The PDK used here is IHP SG13G2 with a modified .lib file: the timing, capacitance and power values were changed, while the .lef, .gds and wire RC files are unchanged. All results below are for the modified .lib, and differ from what the original PDK gives.

File: src/rtl/first_nios2_system_sysid_timeout_ctr.sv
// Stall-cycle counter for one sysid read attempt.
// Flags expiry on the TIMEOUT_CYCLES-th consecutive stalled cycle.
module first_nios2_system_sysid_timeout_ctr #(
    parameter int unsigned TIMEOUT_CYCLES = 255
) (
    input  logic clock,
    input  logic reset,
    input  logic clear,
    input  logic enable,
    output logic expired
);

    localparam logic [7:0] LAST = 8'(TIMEOUT_CYCLES - 1);

    logic [7:0] count_q;

    // Count stalled cycles; restart on clear
    always_ff @(posedge clock) begin
        if (reset || clear) begin
            count_q <= '0;
        end else if (enable) begin
            count_q <= count_q + 8'd1;
        end
    end

    assign expired = enable && (count_q == LAST);

endmodule

File: config.mk
export PLATFORM = ihp-sg13g2
export DESIGN_NAME = first_nios2_system_sysid_timeout_ctr
export DESIGN_NICKNAME = d
export VERILOG_FILES = /design/src/rtl/first_nios2_system_sysid_timeout_ctr.sv
export SDC_FILE = /design/constraint.sdc
export NUM_CORES = 1
export LEC_CHECK = 0
export BUFFER_PORTS_ARGS = -buffer_cell sg13g2_buf_2
export CAP_MARGIN = 30
export CORE_AREA = 25 25 88 91
export DETAILED_ROUTE_END_ITERATION = 8
export DIE_AREA = 0 0 113 116
export GPL_TIMING_DRIVEN = 0
export LIB_FILES = /design/modified/sg13g2_stdcell_typ_1p20V_25C.lib
export SETUP_SLACK_MARGIN = 0.05
export SYNTH_ARGS = -nofsm -noshare
export SYNTH_HDL_FRONTEND = slang
export SYNTH_SLANG_ARGS = --single-unit
File: constraint.sdc
create_clock -name clock -period 0.8 [get_ports clock]
set_input_delay 0.12 -clock clock [delete_from_list [all_inputs] [get_ports clock]]
set_output_delay 0.12 -clock clock [all_outputs]
set_load 0.02 [all_outputs]
File: ihp-sg13g2_excerpts/config.mk
# From ihp-sg13g2/config.mk (excerpt)
# The design's config.mk overrides what is set with ?=.
export DONT_USE_CELLS += \
sg13g2_lgcp_1 \
sg13g2_sighold \
sg13g2_slgcp_1 \
sg13g2_dfrbp_2
export IO_PLACER_V ?= Metal2
export IO_PLACER_H ?= Metal3
export MIN_ROUTING_LAYER    ?= Metal2
export MAX_ROUTING_LAYER    ?= Metal5
File: ihp-sg13g2_excerpts/tech.lef
# From ihp-sg13g2/lef/sg13g2_tech.lef (excerpt)
LAYER Metal1
  TYPE ROUTING ;
  DIRECTION HORIZONTAL ;
  PITCH 0.42 ;
  WIDTH 0.16 ;
END Metal1
LAYER Metal2
  TYPE ROUTING ;
  DIRECTION VERTICAL ;
  PITCH 0.48 ;
  WIDTH 0.20 ;
END Metal2
LAYER Metal3
  TYPE ROUTING ;
  DIRECTION HORIZONTAL ;
  PITCH 0.42 ;
  WIDTH 0.20 ;
END Metal3
LAYER Metal4
  TYPE ROUTING ;
  DIRECTION VERTICAL ;
  PITCH 0.48 ;
  WIDTH 0.20 ;
END Metal4
LAYER Metal5
  TYPE ROUTING ;
  DIRECTION HORIZONTAL ;
  PITCH 0.42 ;
  WIDTH 0.20 ;
END Metal5
# From ihp-sg13g2/lef/sg13g2_stdcell.lef (excerpt)
SITE CoreSite
  CLASS CORE ;
  SIZE 0.48 BY 3.78 ;
END CoreSite
File: ihp-sg13g2_excerpts/setRC.tcl
# From ihp-sg13g2/setRC.tcl (excerpt)
# kohm/um and pF/um, for estimates until the routed wires are extracted.
set_layer_rc -layer Metal2 -resistance 2.53519E-03 -capacitance 1.69121E-04
set_layer_rc -layer Metal3 -resistance 1.54329E-03 -capacitance 1.82832E-04
set_layer_rc -layer Metal4 -resistance 6.31424E-04 -capacitance 1.66454E-04
set_layer_rc -layer Metal5 -resistance 6.84051E-04 -capacitance 8.57431E-05
set_wire_rc -signal -resistance 2.07259E-03 -capacitance 1.73072E-04
set_wire_rc -clock -resistance 2.48603E-03 -capacitance 1.44812E-04
File: ihp-sg13g2_excerpts/modified/cells.lib
/* modified .lib (not the original values) */
/* Excerpt of the modified library that the flow read. Cells: for some kinds of gate, the type with
   the most instances after synthesis. It also covers part of the worst setup path after synthesis.
   Some of that path's arcs have their delay table, with only the index points near the path's slews
   and loads. The other tables are samples, cut to their first index points. Everything else is left
   out. */
/* /design/modified/sg13g2_stdcell_typ_1p20V_25C.lib (modified) */
library (sg13g2_stdcell_typ_1p20V_25C) {
  delay_model : table_lookup;
  capacitive_load_unit (1,pf);
  leakage_power_unit : "1pW";
  time_unit : "1ns";
  voltage_unit : "1V";
  input_threshold_pct_fall : 50;
  input_threshold_pct_rise : 50;
  nom_voltage : 1.2;
  output_threshold_pct_fall : 50;
  output_threshold_pct_rise : 50;
  slew_lower_threshold_pct_fall : 20;
  slew_lower_threshold_pct_rise : 20;
  slew_upper_threshold_pct_fall : 80;
  slew_upper_threshold_pct_rise : 80;
  power_lut_template (POWER_7x7ds1) {
    variable_1 : input_transition_time;
    variable_2 : total_output_net_capacitance;
  }
  lu_table_template (TIMING_DELAY_7x7ds1) {
    variable_1 : input_net_transition;
    variable_2 : total_output_net_capacitance;
  }
  power_lut_template (passive_POWER_7x1ds1) {
    variable_1 : input_transition_time;
  }
  cell (sg13g2_a21oi_1) {
    area : 9.072;
    cell_leakage_power : 170.571;
    pin (Y) {
      direction : "output";
      function : "!((A1*A2)+B1)";
      timing () {
        related_pin : "A1";
        timing_sense : negative_unate;
        timing_type : combinational;
        cell_rise (TIMING_DELAY_7x7ds1) {
          index_1 ("0.0186, 0.0966");
          index_2 ("0.001, 0.0234");
          values ( \
            "0.0248624, 0.0947126", \
            "0.0385033, 0.111916" \
          );
        }
      }
    }
    pin (A1) {
      direction : "input";
      capacitance : 0.00289336;
    }
    pin (A2) {
      direction : "input";
      capacitance : 0.00292751;
    }
    pin (B1) {
      direction : "input";
      capacitance : 0.00276316;
    }
  }
  cell (sg13g2_buf_16) {
    area : 45.36;
    cell_leakage_power : 2105.79;
    pin (X) {
      direction : "output";
      function : "A";
      timing () {
        related_pin : "A";
        timing_sense : positive_unate;
        timing_type : combinational;
        cell_rise (TIMING_DELAY_7x7ds1) {
          index_1 ("0.0186, 0.0966");
          index_2 ("0.001, 0.3744, 0.624");
          values ( \
            "0.0335818, 0.0779652, 0.104402", \
            "0.056166, 0.101266, 0.127646" \
          );
        }
      }
      internal_power () {
        related_pin : "A";
        rise_power (POWER_7x7ds1) {
          index_1 ("0.0186, 0.0966");
          index_2 ("0.001, 0.3744");
          values ( \
            "0.0710501, 0.0790669", \
            "0.0699328, 0.0754972" \
          );
        }
      }
    }
    pin (A) {
      direction : "input";
      capacitance : 0.0134694;
    }
  }
  cell (sg13g2_dfrbpq_1) {
    area : 48.9888;
    cell_leakage_power : 765.774;
    pin (Q) {
      direction : "output";
      function : "IQ";
      timing () {
        related_pin : "CLK";
        timing_sense : non_unate;
        timing_type : rising_edge;
        cell_rise (TIMING_DELAY_7x7ds1) {
          index_1 ("0.0186, 0.0966");
          index_2 ("0.001, 0.0234");
          values ( \
            "0.121923, 0.172814", \
            "0.151229, 0.202568" \
          );
        }
      }
    }
    pin (CLK) {
      direction : "input";
      capacitance : 0.00268659;
      internal_power () {
        rise_power (passive_POWER_7x1ds1) {
          index_1 ("0.0186, 0.0966");
          values ( \
            "0.0100526, 0.00970106" \
          );
        }
      }
    }
    pin (D) {
      direction : "input";
      capacitance : 0.00137703;
    }
    pin (RESET_B) {
      direction : "input";
      capacitance : 0.00493406;
    }
    ff (IQ,IQN) {
      clear : "RESET_B'";
      clocked_on : "CLK";
      next_state : "D";
    }
  }
  cell (sg13g2_inv_1) {
    area : 5.4432;
    cell_leakage_power : 107.105;
    pin (Y) {
      direction : "output";
      function : "!(A)";
      timing () {
        related_pin : "A";
        timing_sense : negative_unate;
        timing_type : combinational;
        cell_rise (TIMING_DELAY_7x7ds1) {
          index_1 ("0.0186, 0.0966, 0.174");
          index_2 ("0.001, 0.0234, 0.039");
          values ( \
            "0.0146009, 0.0602768, 0.0909773", \
            "0.0282817, 0.0904391, 0.122363", \
            "0.0351161, 0.114331, 0.149978" \
          );
        }
      }
    }
    pin (A) {
      direction : "input";
      capacitance : 0.00283878;
    }
  }
  cell (sg13g2_nand4_1) {
    area : 10.8864;
    cell_leakage_power : 154.756;
    pin (Y) {
      direction : "output";
      function : "!(A*B*C*D)";
      timing () {
        related_pin : "B";
        timing_sense : negative_unate;
        timing_type : combinational;
        cell_fall (TIMING_DELAY_7x7ds1) {
          index_1 ("0.0186, 0.0966");
          index_2 ("0.001, 0.0234");
          values ( \
            "0.0598275, 0.209326", \
            "0.0815678, 0.236229" \
          );
        }
      }
    }
    pin (A) {
      direction : "input";
      capacitance : 0.00295716;
    }
    pin (B) {
      direction : "input";
      capacitance : 0.00310065;
    }
    pin (C) {
      direction : "input";
      capacitance : 0.00311994;
    }
    pin (D) {
      direction : "input";
      capacitance : 0.00308932;
    }
  }
  cell (sg13g2_nor2_1) {
    area : 7.2576;
    cell_leakage_power : 95.362;
    pin (Y) {
      direction : "output";
      function : "!(A+B)";
    }
    pin (A) {
      direction : "input";
      capacitance : 0.00288865;
    }
    pin (B) {
      direction : "input";
      capacitance : 0.00277311;
    }
  }
  cell (sg13g2_nor3_1) {
    area : 9.072;
    pin (Y) {
      direction : "output";
      function : "!(A+B+C)";
      timing () {
        related_pin : "B";
        timing_sense : negative_unate;
        timing_type : combinational;
        cell_rise (TIMING_DELAY_7x7ds1) {
          index_1 ("0.0966, 0.174");
          index_2 ("0.001, 0.0234, 0.039");
          values ( \
            "0.073327, 0.227159, 0.33138", \
            "0.0854415, 0.247101, 0.351383" \
          );
        }
      }
    }
    pin (A) {
      direction : "input";
      capacitance : 0.00286043;
    }
    pin (B) {
      direction : "input";
      capacitance : 0.00287115;
    }
    pin (C) {
      direction : "input";
      capacitance : 0.00275382;
    }
  }
  cell (sg13g2_o21ai_1) {
    area : 9.072;
    cell_leakage_power : 212.755;
    pin (Y) {
      direction : "output";
      function : "!((A1+A2)*B1)";
      timing () {
        related_pin : "A1";
        timing_sense : negative_unate;
        timing_type : combinational;
        cell_rise (TIMING_DELAY_7x7ds1) {
          index_1 ("0.0186, 0.0966");
          index_2 ("0.001, 0.0234");
          values ( \
            "0.046789, 0.156539", \
            "0.0667438, 0.179222" \
          );
        }
      }
    }
    pin (A1) {
      direction : "input";
      capacitance : 0.00377614;
    }
    pin (A2) {
      direction : "input";
      capacitance : 0.00374147;
    }
    pin (B1) {
      direction : "input";
      capacitance : 0.00359479;
    }
  }
  cell (sg13g2_or3_1) {
    area : 12.7008;
    cell_leakage_power : 254.819;
    pin (X) {
      direction : "output";
      function : "(A+B+C)";
      timing () {
        related_pin : "A";
        timing_sense : positive_unate;
        timing_type : combinational;
        cell_rise (TIMING_DELAY_7x7ds1) {
          index_1 ("0.0186, 0.0966, 0.174");
          index_2 ("0.001, 0.0234");
          values ( \
            "0.0361516, 0.0740303", \
            "0.0590475, 0.0971471", \
            "0.0746138, 0.113325" \
          );
        }
      }
      internal_power () {
        related_pin : "C";
        rise_power (POWER_7x7ds1) {
          index_1 ("0.0186, 0.0966");
          index_2 ("0.001, 0.0234, 0.039");
          values ( \
            "0.00395535, 0.00427186, 0.00426305", \
            "0.00376127, 0.00399714, 0.00406798" \
          );
        }
      }
    }
    pin (A) {
      direction : "input";
      capacitance : 0.0022051;
    }
    pin (B) {
      direction : "input";
      capacitance : 0.00214849;
    }
    pin (C) {
      direction : "input";
      capacitance : 0.00204262;
    }
  }
  cell (sg13g2_tiehi) {
    area : 7.2576;
    cell_leakage_power : 58.0661;
    pin (L_HI) {
      direction : "output";
      function : "1";
    }
  }
  cell (sg13g2_xor2_1) {
    area : 14.5152;
    cell_leakage_power : 367.786;
    pin (X) {
      direction : "output";
      function : "(A^B)";
      timing () {
        related_pin : "A";
        timing_sense : non_unate;
        timing_type : combinational;
        cell_rise (TIMING_DELAY_7x7ds1) {
          index_1 ("0.0186, 0.0966");
          index_2 ("0.001, 0.0234, 0.039");
          values ( \
            "0.0311249, 0.101054, 0.148947", \
            "0.04629, 0.118597, 0.166646" \
          );
        }
      }
    }
    pin (A) {
      direction : "input";
      capacitance : 0.00482603;
    }
    pin (B) {
      direction : "input";
      capacitance : 0.00431391;
    }
  }
}
The following results are with the modified .lib, not the original.
## Word-level counts from Yosys, hierarchy flattened

Index checks and enable logic that the tools add are counted.

| storage, ports and cells | value |
|---|---|
| bits of input ports | 4 |
| logic and storage cells | 5 |
| register bits after elaboration | 8 |

| operators by class | value |
|---|---|
| reductions and logical operators | 2 |
| equality and inequality tests | 1 |
| add/subtract/negate cells | 1 |

Operators by type and width:

| cell | count |
|---|---|
| 8-bit by 1-bit adder with 8-bit output (second input constant) | 1 |
| 8-bit equality test (second input constant) | 1 |
| 1-bit logical AND | 1 |
| 1-bit logical OR | 1 |

## Depth between registers and ports, before layout

| depth | value |
|---|---|
| depth in word-level cells | 2 |
| gate-level depth with buffers | 4 |
| gate-level depth less buffers | 3 |

## Least setup slack after synthesis

No wires, ideal clock.

| path | value |
|---|---|
| path kind | register to output |
| from | register count_q[4] |
| to | output expired |
| path buffers | 0 |
| stages on the path, launching flop included | 3 |
| setup slack | 0.202 ns |
| arrival time | 0.478 ns |
| data required time | 0.680 ns |
| cell sequence | dfrbpq_1 > nand4_1 > nor3_1 |

| between the ends | value |
|---|---|
| word-level cells in the longest chain between the ends | 2 |

Ends and longest elaborated chain:

| what | RTL line | RTL |
|---|---|---|
| from (decl) | 15 | `logic [7:0] count_q;` |
| from (signal assigned) | 22 | `count_q <= count_q + 8'd1;` |
| 8-bit equality test | 26 | `assign expired = enable && (count_q == LAST);` |
| 1-bit logical AND | 26 |  |
| to (decl) | 10 | `output logic expired` |

Every way passes these cells.

## Worst setup path in the final report

Ends and elaborated chain as after synthesis.

## The excerpt's cells in the synthesized netlist

Cells by type:

| library cell | count | total area (um2) |
|---|---|---|
| dfrbpq_1 | 8 | 391.9 |
| or3_1 | 4 | 50.8 |
| nand4_1 | 4 | 43.5 |
| a21oi_1 | 4 | 36.3 |
| o21ai_1 | 4 | 36.3 |
| nor2_1 | 4 | 29.0 |
| xor2_1 | 3 | 43.5 |
| inv_1 | 3 | 16.3 |
| buf_16 | 1 | 45.4 |
| nor3_1 | 1 | 9.1 |
| tiehi | 1 | 7.3 |
| types not in the excerpt (6) | 8 | 79.8 |
| total | 45 | 789.3 |

## Slew, load and delay along the worst setup path after synthesis

No wires, ideal clock.

| launch | value |
|---|---|
| path kind | register to output |
| launch clock arrival | 0.0000 ns |

Arcs:

| library cell | arc | edges | input transition (ns) | output load (pF) | arc delay (ns) | output arrival (ns) |
|---|---|---|---|---|---|---|
| dfrbpq_1 | CLK -> Q | rise -> rise | 0.0000 | 0.0155 | 0.1478 | 0.1478 |
| nand4_1 | B -> Y | rise -> fall | 0.0567 | 0.0087 | 0.1225 | 0.2702 |
| nor3_1 | B -> Y | fall -> rise | 0.1121 | 0.0200 | 0.2076 | 0.4778 |

| at the end point | value |
|---|---|
| arrival time | 0.4778 ns |
| data required time | 0.6800 ns |
| setup slack | 0.2022 ns |

The following results are with the modified .lib, not the original.
==> run metrics <==
starting density of the core 19.68%; CP top delay family simple AND/OR/NAND/NOR gates; total gr overflow 0; Max Cap Viol 0; Peak VDD IR 954.6 µV; post-synth top area cell dfrbpq_1; CP max stage delay 170 ps; reg2reg setup slack 260 ps; Placed Cells 55; first-pass GRT wire length 1713 µm; register area 391.9 µm²; CP endpoint expired; maximum operating frequency 1461 MHz; drt drc 0; Clock Latency Late Sink 80 ps; Crit Path Max Fanout 5; fill cell count 286; R2R Path End count_q[7]; Pre-antenna DRT Iters 4; pre-CTS WS 217.6 ps; Worst Max-Slew Pin Slew 132.0 ps; register share of total power 73.8%; Fin. Hold Viols 0; clock skew 2.050 ps; combinational power share 4.7%; number of synthesized register bits 8; Post-DP Area 867.3 µm²; CP Cell Sequence nand4_1 > nor3_1 > buf_2; Seq/Total Area, Yosys 49.66%; die area 0.01311 mm²; Worst setup EP type output pin; CTS tree done; setup ws final 115.5 ps; CTS root buffer buf_2; Syn. warnings 1; Worst Path Arrival 560 ps; Fin Setup TNS 0 ps; Hold Crit Depth 3; endpoints failing setup 0; top cells by area, synth dfrbpq_1 (50%), or3_1 (6.4%), buf_16 (5.7%); status finished clean; Avg Vias per Cell 5.448; H-tree Lvls 1; TAP cells 0; RSZ-0062 raised after global routing false; Biggest register count_q; PwrDens 757.9 mW/mm²; Die W 113 µm; Clock transition at path regs 30 ps; I/O Buffers 3; Final Non-Filler Cells 58; clock network power share 21.5%; Switching Share 13.47%; antenna fix cells 0; ANT nets after route 0; Crit path depth 3; Post-CTS Resized 0; Hold WC Path Type in2reg; max_slew headroom 94.74%; RD Place Congestion 0.4744; final worst path period need 684.5 ps; Die H 116 µm; CTS Hold Buffers Added 0; max-fanout violation count 0; Multi-input gate area 304.8 µm²; Routed WL 1062 µm; Rows 17; synth unique cells 17; top-area cell type share of the netlist area 49.66%; Pint 0.5864 mW; Post-Synthesis Cells 45; Longest Clk Path Bufs 2; Max Slew Vio Count 0; syn_area_per_cell 17.54 µm²; drt first-iter violations 5; fin nets 64; Net Sw Power 0.09131 mW; post-DR wirelength/cell 18.31 µm; CP startpoint count_q[4]; CP Data Required Time 680 ps; max reg flops 8; Core Box Area 0.004010 mm²; worst reg-to-reg path cell count 3; vias in the first global route 290; initial antenna violation count 0; Leak Pwr 201.8 nW; Regs by FF count count_q: 8 flops; CTS sink count 8; Setup crit start kind flop; DP Wirelength 853.2 µm; post-synthesis to final-layout area growth 13.33%; num ports 5; critical path class reg2out; worst reg2reg startpoint count_q[4]; Num CTS Buffers 3; CP bufs+invs 1; share of layout cells above drive strength 1 15.52%; Syn Std Cell Area 789.3 µm²; Final Cycle Share 85.57%; Vias 316; design area 894.5 µm²; largest net degree at the start of global routing 9; GRT Total Usage 1.237%; slowest CP cell dfrbpq_1; postcts setup bufs 0
==> placed cells by master, fill, tap and decap left out <==
cell	netlist	layout
dfrbpq_1	8	8
tiehi	1	8
buf_2	1	7
nand4_1	4	4
nor2_1	4	4
o21ai_1	4	4
or3_1	4	4
a21oi_1	4	4
inv_1	3	3
xor2_1	3	3
nand3_1	2	2
nand2_1	2	2
buf_16	1	1
nor3_1	1	1
or2_1	1	1
buf_4	1	1
xnor2_1	1	1
==> routing by layer <==
metal | GRT usage [%] | wire (µm) | vias up
Metal5 | 0 | 0 | -
Metal4 | 0.1055 | 54 | 0
Metal3 | 1.484 | 360 | 9
Metal2 | 3.586 | 646 | 130
Metal1 | - | - | 177
==> final cells by class <==
type	count	area share (%)
Inverter	3	1.826
Buffer	3	7.708
Multi-Input combinational cell	30	34.08
Sequential cell	8	43.81
Timing Repair Buffer	3	3.043
Clock buffer	3	3.043
Tie cell	8	6.491
==> Yosys cell counts <==
cell      number
a21oi_1        4
buf_16         1
buf_2          1
buf_4          1
dfrbpq_1       8
inv_1          3
nand2_1        2
nand3_1        2
nand4_1        4
nor2_1         4
nor3_1         1
o21ai_1        4
or2_1          1
or3_1          4
tiehi          1
xnor2_1        1
xor2_1         3
==> through the flow <==
stage | hold slack, ps | util, % | power (mW)
after floorplan | 201.5 | - | 0.5285
after global placement | 209.6 | 21.63 | 0.5350
after detailed placement | 215.4 | 21.63 | 0.5355
after CTS | 151.5 | 22.31 | 0.6863
after global routing | 150.3 | 22.31 | 0.7144
final | 150.9 | 22.31 | 0.6779
==> worst reg2reg max path, stage by stage, from the launching register on <==
cell      delay [ps]
dfrbpq_1         170
nand4_1          150
or3_1            100
a21oi_1           30
==> kinds of logic (layout without fill, tap and decap cells) <==
group	Yosys count	after routing	share of synthesized area, %
compound gates	8	8	9.195
xor+xnor	4	4	7.356
buf+inv	6	12	10.80
flops	8	8	49.66
other cells	1	8	0.9195
simple gates	18	18	22.07
==> power groups by stage <==
stage	Sequential (mW)	Combinational, mW	Clock, mW
4_1_cts	0.500	0.0318	0.155
2_1_floorplan	0.503	0.0253	0
6_report	0.500	0.0319	0.146
5_1_grt	0.500	0.0356	0.179
3_5_place_dp	0.504	0.0316	0
3_3_place_gp	0.504	0.0313	0
==> how the worst min path moves through the flow <==
stage               slack, ps  startpoint          to
global route              150      enable  count_q[0]
detailed placement        220  count_q[7]  count_q[7]
CTS                       150      enable  count_q[0]
floorplan                 200  count_q[7]  count_q[7]
global placement          210  count_q[7]  count_q[7]
finish                    150      enable  count_q[0]
No activity file was read; power rests on OpenSTA's default activity.
